===== src/rtl/xoodyak_text_drain_if.sv =====
// Narrow result stream from the text drain toward the host.
// The master drives words; the slave returns out_ready.
interface xoodyak_text_drain_if #(
    parameter int WORD_W = 32
);
    logic [WORD_W-1:0] out_data;
    logic              out_valid;
    logic              out_ready;
    logic              out_last;
    logic [3:0]        out_kind;

    modport master (
        output out_data,
        output out_valid,
        output out_last,
        output out_kind,
        input  out_ready
    );

    modport slave (
        input  out_data,
        input  out_valid,
        input  out_last,
        input  out_kind,
        output out_ready
    );
endinterface


===== src/rtl/xoodyak_text_drain.sv =====
// Buffers 192-bit core results in a 2-entry FIFO and serializes each entry,
// most-significant word first, onto a valid/ready word stream.
module xoodyak_text_drain #(
    parameter int WORD_W = 32
) (
    input  logic                 eph1,
    input  logic                 reset,
    input  logic [191:0]         textout_r,
    input  logic                 textout_valid,
    input  logic [4:0]           opmode,
    xoodyak_text_drain_if.master out_if,
    output logic                 overflow,
    output logic                 busy
);
    localparam int NW_FULL = 192 / WORD_W;
    localparam int NW_TAG  = 128 / WORD_W;
    localparam int CW      = $clog2(NW_FULL);

    typedef enum logic {IDLE = 1'b0, SEND = 1'b1} state_t;

    state_t        state;
    state_t        state_nxt;
    logic [195:0]  mem [2];
    logic          rd_ptr;
    logic          wr_ptr;
    logic [1:0]    count;
    logic [1:0]    count_nxt;
    logic [CW-1:0] cnt;

    logic [3:0]    head_kind;
    logic [191:0]  head_text;
    logic          is_tag;
    logic [CW-1:0] last_idx;
    logic          at_last;
    logic          xfer;
    logic          pop;
    logic          push;
    logic          drop;
    logic          unused_opmode;

    assign unused_opmode = opmode[4];

    assign head_kind = mem[rd_ptr][195:192];
    assign head_text = mem[rd_ptr][191:0];
    assign is_tag    = (head_kind == 4'd6) || (head_kind == 4'd8);
    assign last_idx  = is_tag ? CW'(NW_TAG - 1) : CW'(NW_FULL - 1);
    assign at_last   = (cnt == last_idx);

    // A final-word pop frees its slot in the same cycle, so a capture then is never dropped.
    assign xfer      = (state == SEND) && out_if.out_ready;
    assign pop       = xfer && at_last;
    assign push      = textout_valid && ((count != 2'd2) || pop);
    assign drop      = textout_valid && (count == 2'd2) && !pop;
    assign count_nxt = count + {1'b0, push} - {1'b0, pop};

    always_ff @(posedge eph1 or posedge reset) begin
        if (reset) begin
            rd_ptr   <= 1'b0;
            wr_ptr   <= 1'b0;
            count    <= 2'd0;
            cnt      <= '0;
            overflow <= 1'b0;
        end else begin
            if (push) wr_ptr <= ~wr_ptr;
            if (pop)  rd_ptr <= ~rd_ptr;
            count <= count_nxt;
            if (drop) overflow <= 1'b1;
            if (pop)       cnt <= '0;
            else if (xfer) cnt <= cnt + CW'(1);
        end
    end

    // Entry storage is never reset; every output is gated by state or count.
    always_ff @(posedge eph1) begin
        if (push) mem[wr_ptr] <= {opmode[3:0], textout_r};
    end

    always_ff @(posedge eph1 or posedge reset) begin
        if (reset) state <= IDLE;
        else       state <= state_nxt;
    end

    // Looking at the incoming strobe in IDLE gives word 0 one cycle after capture.
    always_comb begin
        state_nxt = state;
        case (state)
            IDLE: if ((count != 2'd0) || textout_valid) state_nxt = SEND;
            SEND: if (pop && (count_nxt == 2'd0)) state_nxt = IDLE;
            default: state_nxt = IDLE;
        endcase
    end

    always_comb begin
        out_if.out_valid = 1'b0;
        out_if.out_last  = 1'b0;
        out_if.out_data  = '0;
        out_if.out_kind  = 4'd0;
        if (state == SEND) begin
            out_if.out_valid = 1'b1;
            out_if.out_last  = at_last;
            out_if.out_data  = head_text[191 - int'(cnt) * WORD_W -: WORD_W];
            out_if.out_kind  = head_kind;
        end
    end

    assign busy = (count != 2'd0);
endmodule


===== src/flat_wrapper.sv =====
// flat-port wrapper written by rule: the top's interface ports become plain ports
module xoodyak_text_drain_flat 
#(
    parameter int WORD_W = 32
)
  (eph1, reset, textout_r, textout_valid, opmode, overflow, busy, out_if_out_data, out_if_out_valid, out_if_out_last, out_if_out_kind, out_if_out_ready);
  xoodyak_text_drain_if #(.WORD_W(WORD_W)) out_if_i ();
  input  logic eph1;
  input  logic reset;
  input  logic [191:0] textout_r;
  input  logic textout_valid;
  input  logic [4:0] opmode;
  output logic overflow;
  output logic busy;
  output wire logic [$bits(out_if_i.out_data)-1:0] out_if_out_data;
  output wire logic [$bits(out_if_i.out_valid)-1:0] out_if_out_valid;
  output wire logic [$bits(out_if_i.out_last)-1:0] out_if_out_last;
  output wire logic [$bits(out_if_i.out_kind)-1:0] out_if_out_kind;
  input wire logic [$bits(out_if_i.out_ready)-1:0] out_if_out_ready;
  assign out_if_out_data = out_if_i.out_data;
  assign out_if_out_valid = out_if_i.out_valid;
  assign out_if_out_last = out_if_i.out_last;
  assign out_if_out_kind = out_if_i.out_kind;
  assign out_if_i.out_ready = out_if_out_ready;
  xoodyak_text_drain #(.WORD_W(WORD_W)) u_core (.eph1(eph1), .reset(reset), .textout_r(textout_r), .textout_valid(textout_valid), .opmode(opmode), .out_if(out_if_i), .overflow(overflow), .busy(busy));
endmodule

===== config.mk =====
export PLATFORM = ihp-sg13g2
export DESIGN_NAME = xoodyak_text_drain_flat
export DESIGN_NICKNAME = d
export VERILOG_FILES = /design/src/rtl/xoodyak_text_drain_if.sv /design/src/rtl/xoodyak_text_drain.sv /design/src/flat_wrapper.sv
export SDC_FILE = /design/constraint.sdc
export NUM_CORES = 1
export LEC_CHECK = 0
export BUFFER_PORTS_ARGS = -buffer_cell sg13g2_buf_2
export CORE_ASPECT_RATIO = 1.4
export CORE_MARGIN = 24
export CORE_UTILIZATION = 52
export CTS_CLUSTER_DIAMETER = 30
export CTS_CLUSTER_SIZE = 8
export DETAILED_ROUTE_END_ITERATION = 16
export PLACE_DENSITY_LB_ADDON = 0.08
export SLEW_MARGIN = 10
export SYNTH_ARGS = -nofsm -noshare
export SYNTH_HDL_FRONTEND = slang
export SYNTH_SLANG_ARGS = --single-unit

===== constraint.sdc =====
create_clock -name eph1 -period 1.4 [get_ports eph1]
set_input_delay 0.14 -clock eph1 [delete_from_list [all_inputs] [get_ports eph1]]
set_output_delay 0.14 -clock eph1 [all_outputs]
set_load 0.01 [all_outputs]

==> key figures, run 1 <==
Pwr
  – Tot Pwr: 70.0 mW
  – VDD IR max: between 0.009 and 0.01 V
  – Pwr Density: 1310 mW/mm^2
  – Leakage power figure: 1310 nW

Floorplanning
  – Tap Cells: 0
  – Row count: 78
  – Die ar.: 0.0916 sq mm
  – Vert. Die Dim: 349 um
  – Die Wd: 263 um
  – Top-Level Pins: around 240
  – Core area: 0.0633 sq mm
  – Starting Density: 53.1%

Routing
  – Final antenna-violating net count: 0
  – Remaining DRCs: 0
  – Drt via density: around 5.4
  – Final wirelength: 74800 um
  – DR vias: 12500
  – First-pass DRT Iterations: 4
  – DR iter-0 viols: around 580
  – Wire length per cell: 32.7 um

Clock network
  – CTS tree: built
  – Clock slew at reported path FFs: around 0.020 ns
  – Root Buffer: buf_16
  – # H-tree levels: 4
  – Clock buffer depth: 3
  – CTS Sinks: 401
  – CTS Buf Count: 115
  – Clock latency on the worst-skew pair: about 0.33 ns

Worst setup path
  – Worst reg2reg path endpoint: u_core.mem[1][3]$_DFFE_PP_
  – Worst Path Required: 1.61 ns
  – Critical Path Source: u_core.rd_ptr$_DFFE_PP0P_
  – R2R Setup Slk: -0.33 ns
  – Reg2Reg Launch Point: u_core.rd_ptr$_DFFE_PP0P_
  – Critical path fanouts, max: 8
  – Crit path DAT: roughly 1.9 ns
  – Crit Path Category: reg -> reg
  – Worst Reg-to-Reg Cells: 11
  – CP startpoint kind: flip-flop
  – CP endpoint kind: flip-flop

Hold path
  – Worst hold endpoint: u_core.mem[0][56]$_DFFE_PP_
  – Hold Path Class: in -> reg
  – Hold Crit Depth: 2
  – Hold Startpoint: textout_r[56]

Timing
  – Max-fanout violation count: 1
  – RSZ-0062 raised after global routing: true
  – Relative slew margins: 89.8%
  – Setup ws final: -0.329 ns
  – Final setup viols: 430
  – Min Tclk post-route: 1.73 ns
  – Period utilization: 123%
  – Hold_ws: 0.0352 ns
  – Worst Tran Pin Value: 0.255 ns
  – Final Hold Viols: 0
  – Final Slew Violations: 0
  – Fmax achieved: 0.578 GHz
  – Final Skew: 0.00655 ns

Global route
  – Global route total overflow: 0
  – Antenna violations before repair: 1
  – Largest net degree at the start of global routing: 17
  – First-pass GRT wire length: ~110000 um
  – Vias in the first global route: 13800
  – Total GRT Usage: 10.1%

Flow run
  – Max-cap violation count: 0

Yosys
  – Post-synthesis register bit count: 401
  – Synth top area share: approximately three fifths
  – Count leader, synth: mux2_1
  – Synth area leader: dfrbpq_1
  – Yosys cell types: 26
  – Avg Cell Area, Syn: 29.5 sq um
  – Synth top area cells: dfrbpq_1 59%, mux2_1 23%, mux4_1 11%
  – Netlist Area Pre-Place: 0.0336 sq mm
  – Ys Warns: 1
  – Main synth FF type: dfrbpq_1
  – Synth top cells by count: 432 x mux2_1, 401 x dfrbpq_1, 96 x mux4_1, 37 x buf_1
  – Sequential area share after synthesis: 58.5%
  – Cells after Synth: 1137

Finish
  – Fillers: 1780
  – Synth-to-layout area growth: 58.7%
  – Reg area: roughly 0.020 sq mm
  – Layout cell share with drive strength beyond 1: 27.6%
  – Diode count: 0
  – Final net count: 2405
  – Multi-input gate area: 0.0127 sq mm

Place
  – Dpl hpwl: 52300 um
  – Placer Congestion: 0.536
  – Port Buffers: 239

Outcome
  – Status: finished, violations left
  – Failing checks: max-fanout violations, negative setup slack
flip-flops by register name (all words and copies together) (netlist names):
name and flops:
u_core.wr_ptr 1, u_core.state 1, u_core.mem 392, u_core.rd_ptr 1
u_core.count 2, u_core.cnt 3, u_core.overflow 1
worst max path at each step:
| stage | cells after the start | slack [ns] | to |
|---|---|---|---|
| after CTS | 9 | -0.33 | out_if_out_data[15] |
| after detailed placement | 9 | -0.23 | u_core.mem[0][176]$_DFFE_PP_ |
| after global routing | 11 | -0.49 | u_core.mem[1][36]$_DFFE_PP_ |
| final | 11 | -0.33 | u_core.mem[1][3]$_DFFE_PP_ |
| after floorplan | 11 | -0.08 | u_core.mem[0][100]$_DFFE_PP_ |
| after global placement | 9 | -0.23 | u_core.mem[0][48]$_DFFE_PP_ |
worst max-delay path, stage by stage (launching register included):
cell and delay [ns]:
dfrbpq_2 0.19, buf_2 0.08, buf_8 0.07, mux2_1 0.19, and2_1 0.10, mux2_1 0.13, a22oi_1 0.15, nand3_1 0.17
buf_8 0.18, buf_16 0.11, buf_2 0.09, mux2_1 0.13
logic make-up (layout without fill, tap and decap cells):
group | Yosys count | count (layout) | synth area share (%)
xor+xnor | 4 | 4 | 0.173
compound gates | 44 | 44 | 1.40
simple gates | 66 | 66 | 1.77
mux | 528 | 528 | 34.2
buf+inv | 93 | 853 | 3.89
other cells | 1 | 392 | 0.0216
flops | 401 | 401 | 58.5
metrics by stage:
stage	cell area [sq um]	util, %	cells	setup WS (ns)	TNS [ns]
4_1_cts	50800	80.2	2263	-0.329	-103.63
6_report	53300	84.2	2288	-0.329	-122.10
3_3_place_gp	39700	62.7	1865	-0.226	-63.42
2_1_floorplan	36700	-	1528	-0.0769	-21.25
3_5_place_dp	39700	62.7	1865	-0.232	-62.71
5_1_grt	53300	84.2	2288	-0.491	-177.84
routing by layer:
layer / up-vias / global-route usage [%] / wire length, um
Metal1: 6542 / - / -
Metal5: - / 0 / 6
Metal4: 2 / 0 / 1400
Metal2: 5779 / 25.1 / 41900
Metal3: 145 / 16.3 / 31500
cell type report:
| class | instances | area share (%) |
|---|---|---|
| Sequential cell | 401 | 36.9 |
| Timing Repair Buffer | 645 | 21.0 |
| Multi-Input combinational cell | 642 | 23.8 |
| Inverter | 7 | 0.0715 |
| Clock buffer | 151 | 12.2 |
| Tie cell | 392 | 5.34 |
| Clock inverter | 50 | 0.691 |
repair_timing:
item,in CTS,in global routing
gates resized for setup,153,162
hold endpoints to repair,323,5
hold buffers,175,4
endpoints found under the setup margin,425,434
pin swaps,25,22
setup buffers,22,24
cells in the final DEF, fill, tap and decap left out, types with 3 or more instances in the layout:
cell type / n
o21ai_1: 3
tiehi: 392
inv_2: 26
mux4_1: 96
mux2_2: 23
nor2_1: 6
mux2_1: 409
buf_1: 53
buf_8: 52
nor2b_2: 4
a22oi_1: 36
inv_1: 22
buf_16: 233
buf_2: 265
nand3_1: 3
dfrbpq_1: 399
nand2_1: 5
and2_1: 8
inv_4: 9
nor2b_1: 32
buf_4: 14
dlygate4sd3_1: 179
power by group:
| group | switching [mW] | internal [mW] |
|---|---|---|
| clock network | 5.24 | 14.9 |
| registers | 2.22 | 23.6 |
| logic | 8.15 | 15.9 |
Note: power is estimated with default switching activity, not from simulation.
==> run 2: changes to the inputs <==
- CORE_UTILIZATION: 52 -> 53
- CTS_BUF_LIST: not set -> sg13g2_buf_8
- PLACE_DENSITY: not set -> 0.79
- PLACE_DENSITY_LB_ADDON: 0.08 -> not set
==> key figures, run 2 (same netlist as run 1, synthesis figures left out) <==
Timing
  – Relative slew margins: 92.2%
  – Final setup viols: 430
  – Fmax achieved: around 0.55 GHz
  – Setup ws final: -0.418 ns
  – Setup TNS: -144.44 ns
  – RSZ-0062 raised after global routing: true
  – Min Tclk post-route: 1.82 ns
  – Period utilization: 130%
  – Final Slew Violations: 0
  – Worst Tran Pin Value: 0.194 ns
  – Max-fanout violation count: 1
  – Final Skew: between 0.01 and 0.015 ns
  – Final Hold Viols: 0

Hold path
  – Hold Path Class: in -> async

Clock network
  – Root Buffer: buf_8
  – CTS tree: built
  – CTS Buf Count: approximately 110
  – Clock buffer depth: 3
  – # H-tree levels: 4
  – Clock slew at reported path FFs: 0.03 ns
  – Clock latency on the worst-skew pair: about 0.36 ns
  – CTS Sinks: 401

Finish
  – Final instance count without filler cells: about 2300
  – Max reg flops: about 390
  – Synth-to-layout area growth: 42.5%
  – Layout cell share with drive strength beyond 1: between 20% and 30%
  – Final net count: around 2400
  – Reg with most FFs: u_core.mem
  – Fin util: 76.3%
  – Diode count: 0
  – Commonest non-fill, non-tap cells in the layout: 413 x mux2_1, 399 x dfrbpq_1, 392 x tiehi
  – Commonest non-fill, non-tap cell in the layout: mux2_1
  – Largest regs: u_core.mem: 392 flops, u_core.cnt: 3 flops, u_core.count: 2 flops

Place
  – Dpl hpwl: 51900 um
  – Placed cells: about 1900
  – Port Buffers: around 240
  – Placer Congestion: 0.540
  – Pre-CTS setup slack: -0.237 ns

Pwr
  – VDD IR max: ~0.020 V
  – Pwr Density: 1210 mW/mm^2
  – Leakage power figure: 1440 nW

Routing
  – Remaining DRCs: 0
  – Top sig layer: Metal4
  – DR iter-0 viols: between 600 and 700
  – Drt via density: 5.61
  – Metal2 wire length: 41400 um
  – DR vias: 12700
  – Final wirelength: 73300 um
  – Metal4 routed wirelength: 2200 um
  – Metal3 WL: 29700 um
  – Wire length per cell: around 32 um
  – Final antenna-violating net count: 0
  – First-pass DRT Iterations: 5

Worst setup path
  – Crit path DAT: 2.04 ns
  – Worst Reg-to-Reg Cells: 11
  – Critical path fanouts, max: 8
  – Worst Path Required: 1.62 ns
  – CP endpoint kind: flip-flop
  – CP startpoint kind: flip-flop
  – Crit Path Category: reg -> reg

Floorplanning
  – Vert. Die Dim: approximately 350 um
  – Starting Density: 53.6%
  – Core area: 0.0627 sq mm
  – Row count: 78
  – Tap Cells: 0
  – Top-Level Pins: 241
  – Die ar.: 0.0902 sq mm
  – Die Wd: 261 um

Global route
  – First-pass GRT wire length: 108000 um
  – Largest net degree at the start of global routing: 17
  – Total GRT Usage: a little over a tenth
  – Antenna violations before repair: 0
  – Vias in the first global route: 14000
  – Global route total overflow: 0

Flow run
  – Max-cap violation count: 0

Outcome
  – Failing checks: max-fanout violations, negative setup slack
  – Status: finished, violations left
[run 2: power by group]
group	switching (mW)	total (mW)	internal, mW
clock network	3.90	10.9	7.03
registers	2.17	25.7	23.6
logic	7.66	21.1	13.5
total	13.7	57.8	44.1
[run 2: worst paths after layout]
check / from / end / slack [ns]
worst min-delay path: reset / u_core.rd_ptr$_DFFE_PP0P_ / 0.12
worst max-delay path: u_core.rd_ptr$_DFFE_PP0P_ / u_core.mem[0][134]$_DFFE_PP_ / -0.42
worst min register to register: u_core.mem[1][17]$_DFFE_PP_ / u_core.mem[1][17]$_DFFE_PP_ / 0.32
max in group asynchronous: reset / u_core.count[0]$_DFF_PP0_ / 1.02
min in group eph1: out_if_out_ready / u_core.cnt[0]$_DFFE_PP0P_ / 0.13
worst max register to register: u_core.rd_ptr$_DFFE_PP0P_ / u_core.mem[0][134]$_DFFE_PP_ / -0.42
[run 2: what timing repair did]
| item | CTS | global route |
|---|---|---|
| hold buffers | 195 | 1 |
| setup endpoints to repair | 426 | 436 |
| pin swaps | 26 | 10 |
| setup buffers | 16 | 22 |
| resized for setup | 109 | 51 |
| endpoints found under the hold margin | 386 | 2 |
[run 2: layout make-up]
| cell class | count | area [sq um] |
|---|---|---|
| fillers | 2153 | 14900 |
| tie cells | 392 | 2840 |
| clock buffers | 131 | 3090 |
| repair buffers | 647 | 9180 |
| inverters | 7 | 38.1 |
| flip-flops and latches | 401 | 19600 |
| clock inverters | 48 | 379 |
| multi-input cells | 642 | 12700 |
[run 2: through the flow]
step,hold WS (ns),cell area (sq um),power [mW]
after floorplan,0.259,36700,38.8
after global placement,0.281,39600,43.5
after detailed placement,0.304,39600,44.1
after CTS,0.00260,47200,56.8
after global routing,0.0649,47800,60.1
final,0.118,47800,57.8
[run 2: metal layers]
metal / vias up / track usage, %
Metal5: - / 0
Metal4: 0 / 0.374
Metal3: 268 / 15.5
Metal2: 5949 / 27.2
Metal1: 6509 / -
[run 2: critical path: stages, from the launching register on]
cell and delay [ns]:
dfrbpq_2 0.21, buf_2 0.13, mux2_2 0.22, and2_1 0.10
mux2_1 0.14, a22oi_1 0.18, nand3b_1 0.14, buf_4 0.11
buf_8 0.09, buf_8 0.09, buf_2 0.11, mux2_1 0.15
==> run 3: changes to the inputs <==
--- a/config.mk
+++ b/config.mk
@@ -9,3 +9,3 @@
 export CORE_ASPECT_RATIO = 1.4
-export CORE_MARGIN = 24
+export CORE_MARGIN = 35
 export CORE_UTILIZATION = 53
==> constraint.sdc (replaced) <==
create_clock -name eph1 -period 1.4 [get_ports eph1]
set_input_delay 0.21 -clock eph1 [delete_from_list [all_inputs] [get_ports eph1]]
set_output_delay 0.21 -clock eph1 [all_outputs]
set_load 0.01 [all_outputs]
==> key figures, run 3 (same netlist as run 1, synthesis figures left out) <==
Outcome
  – Status: finished, violations left
  – Failing checks: max-fanout violations, negative setup slack

Clock network
  – Clock slew at reported path FFs: 0.03 ns
  – CTS Buf Count: 105
  – # H-tree levels: 4
  – Clock latency on the worst-skew pair: around 0.36 ns
  – CTS tree: built
  – Root Buffer: buf_8
  – Clock buffer depth: 3
  – CTS Sinks: 401

Routing
  – Metal4 routed wirelength: 632 um
  – Metal2 wire length: 33900 um
  – Final wirelength: between 60000 and 70000 um
  – Wire length per cell: 32.9 um
  – DR vias: ~11000
  – Remaining DRCs: 0
  – Final antenna-violating net count: 0
  – Metal3 WL: 33100 um
  – Drt via density: 5.52
  – DR iter-0 viols: about 460
  – First-pass DRT Iterations: 4

Floorplanning
  – Die Wd: around 280 um
  – Core area: 0.0627 sq mm
  – Row count: just under 80
  – Starting Density: 53.6%
  – Die ar.: 0.104 sq mm
  – Top-Level Pins: 241
  – Tap Cells: 0
  – Vert. Die Dim: 368 um

Timing
  – Final Skew: 0.0151 ns
  – Min Tclk post-route: 1.75 ns
  – RSZ-0062 raised after global routing: true
  – Period utilization: 125%
  – Worst Tran Pin Value: roughly 0.21 ns
  – Final Hold Viols: 0
  – Final Slew Violations: 0
  – Fmax achieved: 0.571 GHz
  – Final setup viols: 429
  – Hold_ws: 0.0495 ns
  – Relative slew margins: around 92%
  – Setup ws final: -0.352 ns
  – Max-fanout violation count: 1
  – Setup TNS: -112.34 ns

Finish
  – Layout cell share with drive strength beyond 1: 27.1%
  – Synth-to-layout area growth: 31.8%
  – Diode count: 0
  – Commonest non-fill, non-tap cell in the layout: mux2_1
  – Reg area: 0.0196 sq mm
  – Final instance count without filler cells: between 2000 and 2500
  – Largest regs: u_core.mem: 392 flops, u_core.cnt: 3 flops, u_core.count: 2 flops
  – Final net count: ~2200
  – Commonest non-fill, non-tap cells in the layout: 414 x mux2_1, 399 x dfrbpq_1, 392 x tiehi
  – Post-route cell area: 0.0443 sq mm
  – Multi-input gate area: approximately 0.013 sq mm
  – Fillers: 2537
  – Reg with most FFs: u_core.mem
  – Max reg flops: 392
  – Fin util: ~71%

Flow run
  – Max-cap violation count: 0

Worst setup path
  – Critical path fanouts, max: 4
  – Worst Reg-to-Reg Cells: 11
  – Crit path DAT: 1.54 ns
  – Crit Path Category: reg -> out
  – CP endpoint kind: primary output
  – Worst Path Required: 1.19 ns
  – R2R Setup Slk: -0.32 ns
  – CP startpoint kind: flip-flop

Place
  – Dpl hpwl: 53400 um
  – Placer Congestion: 0.546
  – Port Buffers: 239
  – Placed cells: 1857
  – Placed instance area: slightly below 0.04 sq mm
  – Pre-CTS setup slack: -0.254 ns

Pwr
  – Tot Pwr: roughly 56 mW
  – Leakage power figure: 1560 nW
  – Pwr Density: between 1000 and 1500 mW/mm^2
  – VDD IR max: 0.0131 V

Hold path
  – Hold Path Class: in -> reg
  – Hold Crit Depth: 2

Global route
  – Largest net degree at the start of global routing: 17
  – Vias in the first global route: 12800
  – Total GRT Usage: 8.36%
  – First-pass GRT wire length: 99400 um
  – Antenna violations before repair: 0
  – Global route total overflow: 0
run 3: cell types whose count changed in the layout (fill, tap and decap cells not counted), moves of 4 or more:
cell           delta
inv_4             -6
dlygate4sd3_1   -191
inv_1             +8
buf_2             +4
buf_16            -9
buf_1            -10
buf_4            -21
buf_8            +14
run 3: where the power goes:
part / total [mW] / internal (mW) / switching (mW)
clock network: 10.8 / 7.00 / 3.78
registers: 25.6 / 23.6 / 2.05
logic: 19.9 / 12.8 / 7.13
run 3: timing repair:
| item | CTS | global route |
|---|---|---|
| resized for setup | 107 | 18 |
| endpoints found under the hold margin | 0 | 6 |
| gates cloned | 0 | 0 |
| endpoints found under the setup margin | 426 | 436 |
| setup buffers | 10 | 4 |
| hold buffers | 0 | 5 |
| pin swaps | 28 | 9 |
run 3: layout make-up:
class | instances | area share (%)
Clock buffer | 131 | 6.98
Timing Repair Buffer | 434 | 12.7
Sequential cell | 401 | 44.4
Inverter | 7 | 0.0861
Tie cell | 392 | 6.43
Clock inverter | 48 | 0.775
Multi-Input combinational cell | 642 | 28.6
run 3: final timing paths:
kind                                           start                           to
max reg2reg                u_core.rd_ptr$_DFFE_PP0P_  u_core.mem[1][77]$_DFFE_PP_
min                                    textout_r[24]  u_core.mem[1][24]$_DFFE_PP_
min in group asynchronous                      reset    u_core.cnt[2]$_DFFE_PP0P_
max in group asynchronous                      reset    u_core.wr_ptr$_DFFE_PP0P_
max                        u_core.rd_ptr$_DFFE_PP0P_              out_if_out_last
min reg2reg                u_core.wr_ptr$_DFFE_PP0P_    u_core.wr_ptr$_DFFE_PP0P_
run 3: critical path, stage by stage, from the launching register on:
cell      delay, ns
dfrbpq_2       0.22
buf_2          0.11
mux2_2         0.21
nor2_2         0.09
a22oi_1        0.10
buf_2          0.11
or3_1          0.14
a21oi_2        0.10
buf_2          0.11
run 3: per-layer routing:
metal | GRT usage [%] | part of all wire [%] | up-vias
Metal3 | 14.8 | 49 | 119
Metal1 | - | - | 6092
Metal4 | 0.0443 | 0.93 | 0
Metal5 | 0 | 0 | -
Metal2 | 18.9 | 50 | 5140
